## src/rtl/tty_printer_iot.sv

```systemverilog
// -----------------------------------------------------------------------------
// tty_printer_iot
//   Console printer device on the CPU IOT bus. Decodes the IOTs addressed to
//   DEVICE and sources SKIP for them. A TPC serialises AC[7:0] as 8N1 on TXD.
//   The printer flag is raised when the stop bit finishes, and it drives IRQ.
//
// Parameters
//   DEVICE  device code compared with IR[8:3]
//   CLKDIV  CLK cycles per serial bit time (>= 2)
//
// Ports
//   CLK    in   system clock, rising edge
//   RESET  in   asynchronous reset, active-high
//   IOT    in   one-cycle strobe, IR holds an IOT being executed
//   IR     in   [11:0] instruction register
//   AC     in   [11:0] accumulator, AC[7:0] is the character
//   SKIP   out  skip request, combinational, valid while IOT=1
//   IRQ    out  interrupt request, level
//   BUSY   out  frame in progress
//   TXD    out  serial data, idles at mark (1)
//
// Build option
//   TTY_IE_EN  adds an interrupt-enable register, which resets to 1.
//              6045 then loads IE from AC[0] and does nothing else.
//              IRQ = flag & IE. Without it, 6045 acts as TSF+TPC.
//
// States
//   ST_IDLE  | line at mark, ready to accept TPC
//   ST_START | start bit (space), one bit time
//   ST_DATA  | eight data bits, LSB first
//   ST_STOP  | stop bit (mark), one bit time; flag is set on its final edge
// -----------------------------------------------------------------------------
module tty_printer_iot #(
  parameter logic [5:0] DEVICE = 6'o04,
  parameter int         CLKDIV = 104
) (
  input  logic        CLK,
  input  logic        RESET,
  input  logic        IOT,
  input  logic [11:0] IR,
  input  logic [11:0] AC,
  output logic        SKIP,
  output logic        IRQ,
  output logic        BUSY,
  output logic        TXD
);

  localparam int            BW       = $clog2(CLKDIV);
  localparam logic [BW-1:0] BAUD_MAX = BW'(CLKDIV - 1);

  typedef enum logic [1:0] {
    ST_IDLE  = 2'd0,
    ST_START = 2'd1,
    ST_DATA  = 2'd2,
    ST_STOP  = 2'd3
  } state_t;

  state_t        state_q;
  logic [BW-1:0] baud_q;
  logic [2:0]    bit_q;
  logic [7:0]    shift_q;
  logic          txd_q;
  logic          busy_q;
  logic          flag_q;
  logic          flag_d;

  logic sel;
  logic op_set;
  logic op_tsf;
  logic op_tcf;
  logic op_tpc;
  logic op_ie;
  logic frame_end;

  // AC[11:8] has no function in this device.
  logic unused_ac_hi;
  assign unused_ac_hi = ^AC[11:8];

  // ---------------------------------------------------------------------------
  // IOT decode
  // ---------------------------------------------------------------------------
  assign sel = IOT && (IR[11:9] == 3'b110) && (IR[8:3] == DEVICE);

`ifdef TTY_IE_EN
  // 6045 takes over the whole instruction: no skip, no print.
  assign op_ie = sel && (IR[2:0] == 3'b101);
`else
  assign op_ie = 1'b0;
`endif

  assign op_set = sel && (IR[2:0] == 3'b000);
  assign op_tsf = sel && IR[0] && !op_ie;
  assign op_tcf = sel && IR[1] && !op_ie;
  assign op_tpc = sel && IR[2] && !op_ie;

  assign SKIP = op_tsf && flag_q;

  // The last cycle of the stop bit. The edge that ends it sets the flag and
  // returns the FSM to idle together.
  assign frame_end = (state_q == ST_STOP) && (baud_q == '0);

  // ---------------------------------------------------------------------------
  // Printer flag. A set from the frame end wins over a TCF on the same edge.
  // ---------------------------------------------------------------------------
  always_comb begin
    flag_d = flag_q;
    if (frame_end || op_set) begin
      flag_d = 1'b1;
    end else if (op_tcf) begin
      flag_d = 1'b0;
    end
  end

  always_ff @(posedge CLK or posedge RESET) begin
    if (RESET) begin
      flag_q <= 1'b0;
    end else begin
      flag_q <= flag_d;
    end
  end

`ifdef TTY_IE_EN
  logic ie_q;
  logic ie_d;

  always_comb begin
    ie_d = ie_q;
    if (op_ie) begin
      ie_d = AC[0];
    end
  end

  always_ff @(posedge CLK or posedge RESET) begin
    if (RESET) begin
      ie_q <= 1'b1;
    end else begin
      ie_q <= ie_d;
    end
  end

  assign IRQ = flag_q && ie_q;
`else
  assign IRQ = flag_q;
`endif

  // ---------------------------------------------------------------------------
  // Transmit FSM. The baud counter counts down from CLKDIV-1. On terminal
  // count the FSM moves to the next bit, so every bit lasts exactly CLKDIV
  // cycles. The next data bit is always at shift_q[0].
  // ---------------------------------------------------------------------------
  always_ff @(posedge CLK or posedge RESET) begin
    if (RESET) begin
      state_q <= ST_IDLE;
      baud_q  <= '0;
      bit_q   <= '0;
      shift_q <= '0;
      txd_q   <= 1'b1;
      busy_q  <= 1'b0;
    end else begin
      case (state_q)
        ST_IDLE: begin
          if (op_tpc) begin
            shift_q <= AC[7:0];
            baud_q  <= BAUD_MAX;
            bit_q   <= '0;
            txd_q   <= 1'b0;
            busy_q  <= 1'b1;
            state_q <= ST_START;
          end
        end

        ST_START: begin
          if (baud_q == '0) begin
            baud_q  <= BAUD_MAX;
            bit_q   <= '0;
            txd_q   <= shift_q[0];
            shift_q <= {1'b0, shift_q[7:1]};
            state_q <= ST_DATA;
          end else begin
            baud_q <= baud_q - BW'(1);
          end
        end

        ST_DATA: begin
          if (baud_q == '0) begin
            baud_q <= BAUD_MAX;
            if (bit_q == 3'd7) begin
              txd_q   <= 1'b1;
              state_q <= ST_STOP;
            end else begin
              bit_q   <= bit_q + 3'd1;
              txd_q   <= shift_q[0];
              shift_q <= {1'b0, shift_q[7:1]};
            end
          end else begin
            baud_q <= baud_q - BW'(1);
          end
        end

        ST_STOP: begin
          if (baud_q == '0) begin
            busy_q  <= 1'b0;
            bit_q   <= '0;
            state_q <= ST_IDLE;
          end else begin
            baud_q <= baud_q - BW'(1);
          end
        end

        default: begin
          state_q <= ST_IDLE;
          baud_q  <= '0;
          bit_q   <= '0;
          txd_q   <= 1'b1;
          busy_q  <= 1'b0;
        end
      endcase
    end
  end

  assign BUSY = busy_q;
  assign TXD  = txd_q;

endmodule

```

## config.mk

```make
export PLATFORM = asap7
export DESIGN_NAME = tty_printer_iot
export DESIGN_NICKNAME = d
export VERILOG_FILES = /design/src/rtl/tty_printer_iot.sv
export SDC_FILE = /design/constraint.sdc
export NUM_CORES = 1
export LEC_CHECK = 0
export BUFFER_PORTS_ARGS = -buffer_cell BUFx2_ASAP7_75t_R
export CORE_MARGIN = 2
export CORE_UTILIZATION = 60
export CORNER = BC
export CTS_BUF_LIST = BUFx16f_ASAP7_75t_R
export DETAILED_ROUTE_END_ITERATION = 10
export GPL_TIMING_DRIVEN = 0
export PLACE_DENSITY = 0.93
export SKIP_LAST_GASP = 1
export SLEW_MARGIN = 40
export SYNTH_ARGS = -nofsm -noshare
export SYNTH_HDL_FRONTEND = slang
export SYNTH_SLANG_ARGS = --single-unit
export TNS_END_PERCENT = 100
```

## constraint.sdc

```tcl
# times in ps, capacitances in fF
create_clock -name CLK -period 365 [get_ports CLK]
set_input_delay 18.25 -clock CLK [delete_from_list [all_inputs] [get_ports CLK]]
set_output_delay 18.25 -clock CLK [all_outputs]
set_load 5 [all_outputs]
```

---- Word-level counts from Yosys, hierarchy flattened ----
Cells that the tools add are included.
word-level totals
  register bits ........................... 23
  word-level logic and storage cells ...... 76
operators by class
  equality and inequality tests ........... 14
  multiplexer cells ....................... 30
  add/sub/neg operators ................... 2
  reduce and logical (&&, ||, !) cells .... 23
operators with widths
  operator                                             number
  2-to-1 mux 8 bit                                     4
  one-hot mux 8 bit (3 select lines)                   1
  2-to-1 mux 7 bit                                     3
  one-hot mux 7 bit (3 select lines)                   1
  2-to-1 mux 3 bit                                     4
  != test 2 bit, second input constant                 6
  2-to-1 mux 2 bit                                     5
  AND reduction 5 bit                                  2
  one-hot mux 3 bit (3 select lines)                   1
  logical AND 1 bit                                    8
  2-to-1 mux 1 bit                                     8
  one-hot mux 2 bit (4 select lines)                   1
  AND reduction 4 bit                                  2
  zero test 7 bit                                      1
  subtractor 7 x 1 -> 7 bit, second input constant     1
  equality test 3 bit, second input constant           2
  equality test 6 x 3 -> 1 bit, second input constant  1
  equality test 2 bit, second input constant           2
  != test 2 x 1 -> 1 bit, second input constant        2
  nonzero test 2 bit                                   2
  OR reduction 2 bit                                   2
  adder 3 x 1 -> 3 bit, second input constant          1
  zero test 3 bit                                      1
  one-hot mux 1 bit (3 select lines)                   1
  other kinds (7)                                      7

---- Depth between registers and ports, before layout ----
Gate-level depths: netlist of run 1.
  depth after elaboration ................. 6
  mapped depth ............................ 7

---- Worst setup path after synthesis of run 1 ----
OpenSTA, ideal clock, no wires.
  path type ............................... register to register
  start ................................... reg baud_q[0]
  end ..................................... reg bit_q[2]
  path buffers ............................ 2
  slack ................................... 167.4 ps
  data required time ...................... 350.3 ps
  cell stages (with the launch flop) ...... 8
  arrival time ............................ 182.9 ps
  cells stage by stage .................... DFFASRHQNx1 > BUFx6f > AND5x2 > AND3x1 > BUFx6f > AO32x1 > AO21x1 > OA21x2
on the way
  cells in the longest elaborated chain, start to end .. 3
RTL lines
  item                                                                             RTL line       text
  start: declaration                                                               59             logic [BW-1:0] baud_q;
  start signal: assignment                                                         180            baud_q <= baud_q - BW'(1);
  start signal: assignment                                                         196            baud_q <= baud_q - BW'(1);
  start signal: assignment                                                         206            baud_q <= baud_q - BW'(1);
  zero test 7 bit (*)                                                              173, 185, 201
  != test 2 x 1 -> 1 bit (no source line) / != test 2 bit (equally long branches)  n/a
  AND reduction 4 bit (no source line) (*)                                         n/a
  end signal: assignment                                                           191            bit_q <= bit_q + 3'd1;
  end: declaration                                                                 60             logic [2:0] bit_q;
Mark *: on every way between the ends. The rest lies on a longest branch, timed or not.
A chain may end at the register's enable or synchronous reset.

---- Worst setup path in the final report of run 1 ----
Same ends and word-level chain as after synthesis.

==> results of run 1 <==
==> synthesized netlist by cell type, types with 3 or more instances <==
cell type / count / area [um2]
DFFASRHQNx1_ASAP7_75t_R: 23 / 8.719
AO21x1_ASAP7_75t_R: 17 / 1.487
INVx1_ASAP7_75t_R: 17 / 0.7436
AOI21x1_ASAP7_75t_R: 11 / 1.283
NOR2x1_ASAP7_75t_R: 11 / 0.9623
OA211x2_ASAP7_75t_R: 8 / 0.9331
AND3x1_ASAP7_75t_R: 7 / 0.6124
NAND2x1_ASAP7_75t_R: 6 / 0.5249
AND2x2_ASAP7_75t_R: 4 / 0.3499
AO32x1_ASAP7_75t_R: 4 / 0.4666
AND4x1_ASAP7_75t_R: 3 / 0.3062
BUFx2_ASAP7_75t_R: 3 / 0.2187
OA21x2_ASAP7_75t_R: 3 / 0.3062
OAI21x1_ASAP7_75t_R: 3 / 0.3499
==> through the flow <==
stage,hold slack [ps],total power [mW],area (um2),util
final,9.685,0.1945,25.59,0.7810
after global routing,8.828,0.1984,25.59,0.7810
after CTS,8.880,0.1948,25.59,0.7810
after detailed placement,38.13,0.08487,24.58,0.7503
after global placement,37.84,0.08461,24.58,0.7503
after floorplan,25.53,0.07822,21.46,-
==> registers in the layout, indices dropped and copies added, names as in the netlist <==
register and flops:
state_q 2, shift_q 8, bit_q 3, baud_q 7
IRQ 1, TXD 1, BUSY 1
==> logic make-up after synthesis <==
logic type             after synthesis  share of synthesized area
AO/OA/AOI/OAI                       51                     0.2724
AND/OR/NAND/NOR                     42                     0.2070
buffers and inverters               24                    0.06970
flip-flops                          23                     0.4253
XOR/XNOR                             3                    0.02347
other                                1                   0.002134
==> metal layers <==
layer	vias up	track usage	wire length, um
M7	-	0	0
M6	0	0	0
M4	13	0.02517	47
M5	0	0.01469	12
M2	823	0.1068	136
M3	103	0.1063	213
M1	586	-	-
==> how the worst min path moves through the flow <==
stage | start | endpoint | slack (ps) | cells past startpoint
6_report | IR[1] | IRQ | 10 | 3
3_5_place_dp | baud_q[6] | baud_q[6] | 38 | 1
5_1_grt | IR[1] | IRQ | 9 | 3
3_3_place_gp | baud_q[6] | baud_q[6] | 38 | 1
2_1_floorplan | IR[1] | IRQ | 26 | 2
4_1_cts | IR[1] | IRQ | 9 | 3
==> worst register-to-register path, stage by stage, from the launching register on <==
cell                     delay, ps
DFFASRHQNx1_ASAP7_75t_R         42
BUFx6f_ASAP7_75t_R              17
AND5x2_ASAP7_75t_R              34
AND3x1_ASAP7_75t_R              21
BUFx6f_ASAP7_75t_R              16
AO32x1_ASAP7_75t_R              31
AO21x1_ASAP7_75t_R              18
OA21x2_ASAP7_75t_R              16
==> where the power goes <==
| part | switching [mW] | internal [mW] | leakage, nW |
|---|---|---|---|
| clock | 0.0350 | 0.0757 | 0.995 |
| sequential | 0.0000188 | 0.0720 | 2.77 |
| combinational | 0.00704 | 0.00469 | 11.8 |
| total | 0.0421 | 0.152 | 15.6 |
==> layout make-up <==
type                    instances  area share
inverters                      17     0.02906
repair buffers                 26     0.07407
clock buffers                   3     0.03761
multi-input cells              96      0.4029
plain buffers                   7     0.02678
well taps                      42     0.04786
tie cells                      23     0.03932
flip-flops and latches         23      0.3407
clock inverters                 1    0.001709
==> flow_metrics.py, run 1 <==
metrics = {
    "placed_design": {
        "placed_cells_incl_taps": 234,
        "gp_congestion": 0.5032,
        "dp_worst_setup_slack_ps": 160.9,
        "place.detailed.hpwl_um": 318.8,
        "place.port_buffers": 26,
    },
    "cts": {
        "total_of_cells_resized_after_clock_tree_synthesis": 0,
        "clock_tree_from_tritoncts": "built",
        "post_cts_hold_buffer_count": 0,
        "cts_setup_buffers": 0,
        "cts_max_level": 1,
        "tritoncts.num_buffers": 3,
        "clock_latency_on_the_worst_skew_pair_ps": 29,
        "bufs_on_longest_clock_path": 2,
        "root_buffer_cell": "BUFx16f_ASAP7_75t_R",
        "clkTransAtPathRegs_ps": 9,
        "clock-sinks": 23,
    },
    "floorplanning": {
        "floorplan.rows": 21,
        "floorplan.die.height_um": 9.845,
        "die_w_um": 9.845,
        "start_util": 0.6257,
        "fp.coreArea_um2": 32.76,
        "num_io_pins": 31,
        "fp.dieArea_um2": 96.92,
    },
    "pwr": {
        "leakage_power_summed_over_all_cells_nw": 15.59,
        "powerDensity_mw_per_mm2": 7602,
        "ir_drop_worst_case_vdd_mv": 6.470,
    },
    "setup_path": {
        "critPathCaptureType": "register",
        "path_delay_family": "compound AO/OA/AOI/OAI gates",
        "rr_startpoint": "baud_q[0]",
        "crit_path_end": "bit_q[2]",
        "regToRegSetupSlack_ps": 157,
        "critPathMaxFanout": 8,
        "arrival_ps": 223,
        "cell_at_the_slowest_stage_of_the_critical_path": "DFFASRHQNx1_ASAP7_75t_R",
        "critical_path.startpoint_type": "register",
        "crit-reg2reg-capture": "bit_q[2]",
        "worst_ep_required_time_ps": 380,
        "worst-setup-path-type": "reg2reg",
        "critical_path.n_buffers_inverters": 2,
        "cp_num_cells": 7,
        "crit_start": "baud_q[0]",
        "r2r.worst_path.cells": 7,
        "timing.critical_path.slowest_cell_delay_ps": 42,
        "cp_cell_sequence": "BUFx6f, AND5x2, AND3x1, BUFx6f, AO32x1, AO21x1, OA21x2",
        "critPathMostFrequentCell": "BUFx6f_ASAP7_75t_R",
    },
    "grt": {
        "grt_start_max_net_pins": 24,
        "via_count_of_the_first_global_routing_pass": 1458,
        "global_route.overflow_total": 0,
        "grt_pass1_wl_um": 681,
        "track_usage": 0.05195,
    },
    "timing": {
        "slew_viol_final": 0,
        "achievable-frequency_mhz": 4806,
        "rsz_0062_raised_after_global_routing": "false",
        "totalNegativeSetupSlack_ps": 0,
        "hold_viol_final": 0,
        "timing.clock.skew_ps": 2.029,
        "slew_headroom": 0.5502,
        "final-setup-viol-count": 0,
        "timing.final.crit_period_ps": 208.1,
        "final_min_period_over_clock_period": 0.5701,
        "postLayoutSetupSlackWorst_ps": 156.9,
        "timing_worst_slew_pin_value_ps": 143.9,
    },
    "finish": {
        "layout_common_cells": "29 x BUFx2_ASAP7_75t_R, 23 x DFFASRHQNx1_ASAP7_75t_R, 23 x TIEHIx1_ASAP7_75t_R",
        "final_layout_size_suffix_gt1_frac": 0.2959,
        "post_route_non_filler_standard_cell_count": 238,
        "register_area_um2": 8.719,
        "n_antenna_cell": 0,
        "multi_input_area_um2": 10.31,
        "flow.area_growth_from_synthesis_pct": 24.83,
        "layout.filler_cells": 150,
        "fin_nets": 224,
        "layout_commonest_cell": "BUFx2_ASAP7_75t_R",
    },
    "drt": {
        "viasPerCell": 6.408,
        "dr.first_iter.drc_count": 36,
        "vias": 1525,
        "route.final.wire_length_um": 409,
        "average_routed_wire_per_standard_cell_um": 1.718,
        "remaining_antenna_violation_count_after_routing": 0,
        "drcViolationCount": 0,
        "drt_pass1_iterations": 3,
    },
    "status": {
        "run_status": "complete, no violations",
    },
    "logic_synthesis": {
        "yosysWarnings": 1,
        "synth-async-reset-ratio": 1.000,
        "syn_area_um2": 20.50,
        "synth-seq-cells": 23,
        "synth_area_per_cell_um2": 0.1424,
        "synth_seq_area_share": 0.4253,
        "unique_masters_post_synth": 31,
        "ys_dominant_reg_cell": "DFFASRHQNx1_ASAP7_75t_R",
        "cells_after_synthesis": 144,
    },
    "hold_path": {
        "worstHoldPathType": "in2reg",
    },
    "flow_run": {
        "drv.max_cap_violation_count": 0,
    },
}
Power figures use the tool's default switching activity.
==> inputs of run 2 (changes only) <==
CORE_UTILIZATION = 55   (was 60)
PLACE_DENSITY = 0.87   (was 0.93)
clock period = 220 ps   (was 365 ps; I/O delays follow)
==> flow_metrics.py, run 2 (synthesis results as in run 1) <==
metrics = {
    "floorplanning": {
        "fp.dieArea_um2": 102.1,
        "fp.coreArea_um2": 35.93,
        "floorplan.die.height_um": 10.11,
        "floorplan.rows": 22,
        "start_util": 0.5706,
        "num_io_pins": 31,
        "die_w_um": 10.11,
    },
    "timing": {
        "timing_worst_slew_pin_value_ps": 142.6,
        "timing.final.crit_period_ps": 210.7,
        "whs_ps": 1.007,
        "postLayoutSetupSlackWorst_ps": 9.310,
        "timing.clock.skew_ps": 1.461,
        "slew_viol_final": 0,
        "final_min_period_over_clock_period": 0.9577,
        "rsz_0062_raised_after_global_routing": "false",
        "slew_headroom": 0.5544,
        "hold_viol_final": 0,
        "achievable-frequency_mhz": 4746,
        "final-setup-viol-count": 0,
        "totalNegativeSetupSlack_ps": 0,
    },
    "cts": {
        "clkTransAtPathRegs_ps": 9,
        "clock_tree_from_tritoncts": "built",
        "tritoncts.num_buffers": 3,
        "cts_setup_buffers": 0,
        "cts_max_level": 1,
        "clock-sinks": 23,
        "clock_latency_on_the_worst_skew_pair_ps": 29,
        "total_of_cells_resized_after_clock_tree_synthesis": 0,
        "root_buffer_cell": "BUFx16f_ASAP7_75t_R",
        "bufs_on_longest_clock_path": 2,
        "post_cts_hold_buffer_count": 0,
    },
    "finish": {
        "largest_register_ff_count": 8,
        "layout_commonest_cell": "BUFx2_ASAP7_75t_R",
        "register_area_um2": 8.719,
        "n_antenna_cell": 0,
        "layout_top_registers": "shift_q: 8 flops, baud_q: 7 flops, bit_q: 3 flops",
        "flow.area_growth_from_synthesis_pct": 25.11,
        "fin_nets": 224,
        "layout.filler_cells": 167,
        "top_register": "shift_q",
        "final_layout_size_suffix_gt1_frac": 0.2959,
        "layout_common_cells": "29 x BUFx2_ASAP7_75t_R, 23 x DFFASRHQNx1_ASAP7_75t_R, 23 x TIEHIx1_ASAP7_75t_R",
        "post_route_non_filler_standard_cell_count": 240,
        "multi_input_area_um2": 10.31,
        "final_design_area_no_fill_um2": 25.65,
    },
    "placed_design": {
        "place.detailed.hpwl_um": 322.6,
        "dp_worst_setup_slack_ps": 13.97,
        "gp_congestion": 0.5267,
        "placed_cells_incl_taps": 236,
        "place.port_buffers": 26,
        "dp_area_um2": 24.64,
    },
    "pwr": {
        "powerDensity_mw_per_mm2": 12590,
        "ir_drop_worst_case_vdd_mv": 6.389,
        "leakage_power_summed_over_all_cells_nw": 15.59,
    },
    "setup_path": {
        "critPathMaxFanout": 8,
        "r2r.worst_path.cells": 6,
        "critical_path.startpoint_type": "register",
        "critPathCaptureType": "register",
        "arrival_ps": 226,
        "worst_ep_required_time_ps": 235,
        "worst-setup-path-type": "reg2reg",
    },
    "hold_path": {
        "worstHoldPathType": "in2reg",
        "hold-path-cell-count": 3,
    },
    "drt": {
        "vias": 1522,
        "dr.first_iter.drc_count": 65,
        "viasPerCell": 6.342,
        "drt_pass1_iterations": 3,
        "drcViolationCount": 0,
        "average_routed_wire_per_standard_cell_um": 1.688,
        "remaining_antenna_violation_count_after_routing": 0,
        "route.final.wire_length_um": 405,
    },
    "grt": {
        "global_route.overflow_total": 0,
        "track_usage": 0.05062,
        "grt_start_max_net_pins": 24,
        "via_count_of_the_first_global_routing_pass": 1472,
        "grt_pass1_wl_um": 676,
    },
    "status": {
        "run_status": "complete, no violations",
    },
    "flow_run": {
        "drv.max_cap_violation_count": 0,
    },
}
==> run 2: power breakdown <==
part	internal (mW)	switching, mW	total [mW]
logic	0.00777	0.0115	0.0192
clock network	0.126	0.0586	0.184
registers	0.119	0.0000364	0.120
total	0.253	0.0701	0.323
==> run 2: critical path, cell delays in order, from the launching register on <==
cell	delay [ps]
DFFASRHQNx1_ASAP7_75t_R	58
AND5x2_ASAP7_75t_R	33
AND3x1_ASAP7_75t_R	21
BUFx6f_ASAP7_75t_R	16
AO32x1_ASAP7_75t_R	31
AO21x1_ASAP7_75t_R	18
OA21x2_ASAP7_75t_R	16
==> run 2: cell type report <==
cell class / count / share of cell area
plain buffers: 7 / 0.02672
clock buffers: 3 / 0.03752
clock inverters: 1 / 0.001706
inverters: 17 / 0.02899
multi-input cells: 96 / 0.4019
flip-flops and latches: 23 / 0.3400
well taps: 44 / 0.05003
tie cells: 23 / 0.03923
repair buffers: 26 / 0.07391
==> run 2: metal layers <==
| metal | wire length, um | global-route usage |
|---|---|---|
| M2 | 135 | 0.09960 |
| M3 | 203 | 0.1049 |
| M4 | 57 | 0.03060 |
| M5 | 9 | 0.01119 |
| M6 | 0 | 0 |
| M7 | 0 | 0 |
==> run 2: final timing paths <==
path / start / to / slack [ps]
worst max-delay path: baud_q[1] / bit_q[2] / 9
worst min-delay path: IR[1] / IRQ / 1
worst max register to register: baud_q[1] / bit_q[2] / 9
worst min register to register: baud_q[6] / baud_q[6] / 39
max in group asynchronous: RESET / TXD / 151
min in group asynchronous: RESET / baud_q[5] / 17
==> run 2: per-stage QoR <==
step | util | power, mW
finish | 0.7139 | 0.3230
global route | 0.7139 | 0.3303
CTS | 0.7139 | 0.3236
detailed placement | 0.6859 | 0.1407
global placement | 0.6859 | 0.1404
floorplan | - | 0.1298
==> inputs of run 3 (changes only) <==
CORE_UTILIZATION = 50   (was 55)
CTS_CLUSTER_DIAMETER = 50   (was not set)
PLACE_DENSITY = 0.84   (was 0.87)
clock period = 193 ps   (was 220 ps; I/O delays follow)
==> flow_metrics.py, run 3 (synthesis results as in run 1) <==
metrics = {
    "timing": {
        "slew_viol_final": 0,
        "timing.final.crit_period_ps": 191.3,
        "achievable-frequency_mhz": 5226,
        "slew_headroom": 0.5408,
        "totalNegativeSetupSlack_ps": 0,
        "timing.clock.skew_ps": 1.801,
        "hold_viol_final": 0,
        "timing_worst_slew_pin_value_ps": 146.9,
        "rsz_0062_raised_after_global_routing": "true",
        "final_min_period_over_clock_period": 0.9914,
        "final-setup-viol-count": 0,
    },
    "drt": {
        "average_routed_wire_per_standard_cell_um": 1.600,
        "drt_pass1_iterations": 3,
        "viasPerCell": 6.137,
        "drcViolationCount": 0,
        "dr.first_iter.drc_count": 13,
        "route.final.wire_length_um": 408,
        "remaining_antenna_violation_count_after_routing": 0,
        "vias": 1565,
    },
    "grt": {
        "via_count_of_the_first_global_routing_pass": 1453,
        "grt_start_max_net_pins": 24,
        "track_usage": 0.04451,
        "grt_pass1_wl_um": 656,
        "global_route.overflow_total": 0,
    },
    "finish": {
        "n_antenna_cell": 0,
        "top_register": "shift_q",
        "layout_top_registers": "shift_q: 8 flops, baud_q: 7 flops, bit_q: 3 flops",
        "largest_register_ff_count": 8,
        "final_layout_size_suffix_gt1_frac": 0.3445,
        "layout.filler_cells": 205,
        "post_route_non_filler_standard_cell_count": 255,
        "flow.area_growth_from_synthesis_pct": 31.01,
        "layout_commonest_cell": "BUFx2_ASAP7_75t_R",
        "finalCoreUtilization": 0.6845,
        "fin_nets": 237,
        "layout_common_cells": "29 x BUFx2_ASAP7_75t_R, 23 x DFFASRHQNx1_ASAP7_75t_R, 23 x TIEHIx1_ASAP7_75t_R",
    },
    "setup_path": {
        "crit-reg2reg-capture": "bit_q[2]",
        "rr_startpoint": "baud_q[4]",
        "critical_path.startpoint_type": "register",
        "worst-setup-path-type": "reg2reg",
        "crit_path_end": "bit_q[2]",
        "arrival_ps": 206,
        "regToRegSetupSlack_ps": 2,
        "crit_start": "baud_q[4]",
        "critPathMaxFanout": 7,
        "worst_ep_required_time_ps": 208,
        "critPathCaptureType": "register",
        "r2r.worst_path.cells": 6,
    },
    "floorplanning": {
        "floorplan.die.height_um": 10.40,
        "num_io_pins": 31,
        "die_w_um": 10.40,
        "floorplan.rows": 23,
        "fp.dieArea_um2": 108.2,
        "fp.coreArea_um2": 39.23,
        "start_util": 0.5225,
    },
    "pwr": {
        "leakage_power_summed_over_all_cells_nw": 17.01,
        "powerDensity_mw_per_mm2": 13720,
        "ir_drop_worst_case_vdd_mv": 6.669,
    },
    "cts": {
        "clock_latency_on_the_worst_skew_pair_ps": 29,
        "clkTransAtPathRegs_ps": 8,
        "root_buffer_cell": "BUFx16f_ASAP7_75t_R",
        "cts_max_level": 1,
        "bufs_on_longest_clock_path": 2,
        "tritoncts.num_buffers": 3,
        "clock_tree_from_tritoncts": "built",
        "clock-sinks": 23,
    },
    "hold_path": {
        "worstHoldPathType": "in2reg",
        "hold-path-cell-count": 3,
    },
    "placed_design": {
        "place.detailed.hpwl_um": 304.4,
        "place.port_buffers": 26,
        "gp_congestion": 0.5294,
        "placed_cells_incl_taps": 238,
    },
    "status": {
        "run_status": "complete, no violations",
    },
    "flow_run": {
        "drv.max_cap_violation_count": 0,
    },
}
## run 3: cell types whose count changed in the layout (fill, tap and decap cells not counted)
cell / previous run / this run
BUFx3_ASAP7_75t_R: 2 / 15
INVx1_ASAP7_75t_R: 18 / 17
INVx2_ASAP7_75t_R: 0 / 1
## run 3: critical path: stages, from the launching register on
cell	delay, ps
DFFASRHQNx1_ASAP7_75t_R	44
AND5x2_ASAP7_75t_R	34
AND3x1_ASAP7_75t_R	21
BUFx6f_ASAP7_75t_R	15
AO32x1_ASAP7_75t_R	30
AO21x1_ASAP7_75t_R	16
OA21x2_ASAP7_75t_R	16
## run 3: per-stage QoR
| stage | hold slack (ps) | cell area, um2 | power, mW | worst slack (ps) |
|---|---|---|---|---|
| floorplan | 16.93 | 21.46 | 0.1479 | -2.983 |
| global placement | 29.45 | 24.70 | 0.1601 | -10.22 |
| detailed placement | 30.05 | 24.70 | 0.1604 | -12.59 |
| CTS | 3.784 | 26.54 | 0.3701 | -2.280 |
| global route | 4.542 | 26.86 | 0.3769 | -1.540 |
| finish | 4.006 | 26.86 | 0.3685 | 1.661 |
## run 3: power by group
group          switching (mW)  total [mW]  internal, mW
clock                  0.0666       0.210         0.143
sequential          0.0000311       0.136         0.136
combinational          0.0132      0.0224       0.00919
## run 3: area by class of cell
| cell class | instances | area (um2) | share of cell area |
|---|---|---|---|
| Timing Repair Buffer | 40 | 3.164 | 0.1178 |
| Clock inverter | 1 | 0.04374 | 0.001629 |
| Tap cell | 46 | 1.341 | 0.04995 |
| Multi-Input combinational cell | 96 | 10.31 | 0.3838 |
| Tie cell | 23 | 1.006 | 0.03746 |
| Inverter | 17 | 0.7582 | 0.02823 |
| Clock buffer | 3 | 0.9623 | 0.03583 |
| Sequential cell | 23 | 8.719 | 0.3246 |
| Buffer | 6 | 0.5540 | 0.02063 |
## run 3: layer usage
metal,track usage,routed length (um),share of wire,vias up
M3,0.08492,193,0.47,90
M1,-,-,-,612
M7,0,0,0,-
M6,0,0,0,0
M2,0.09558,156,0.38,856
M5,0.01019,5,0.012,0
M4,0.02678,52,0.13,7
## run 3: timing repair
action,in CTS,in global routing
pin swaps,4,1
setup endpoints to repair,14,11
hold buffers,1,0
endpoints found under the hold margin,1,0
setup buffers,8,5
resized for setup,0,2
## run 3: worst min path at each step
stage | startpoint | endpoint
finish | AC[7] | shift_q[7]
global route | AC[7] | shift_q[7]
CTS | AC[7] | shift_q[7]
detailed placement | IR[1] | IRQ
global placement | IR[1] | IRQ
floorplan | IR[1] | IRQ
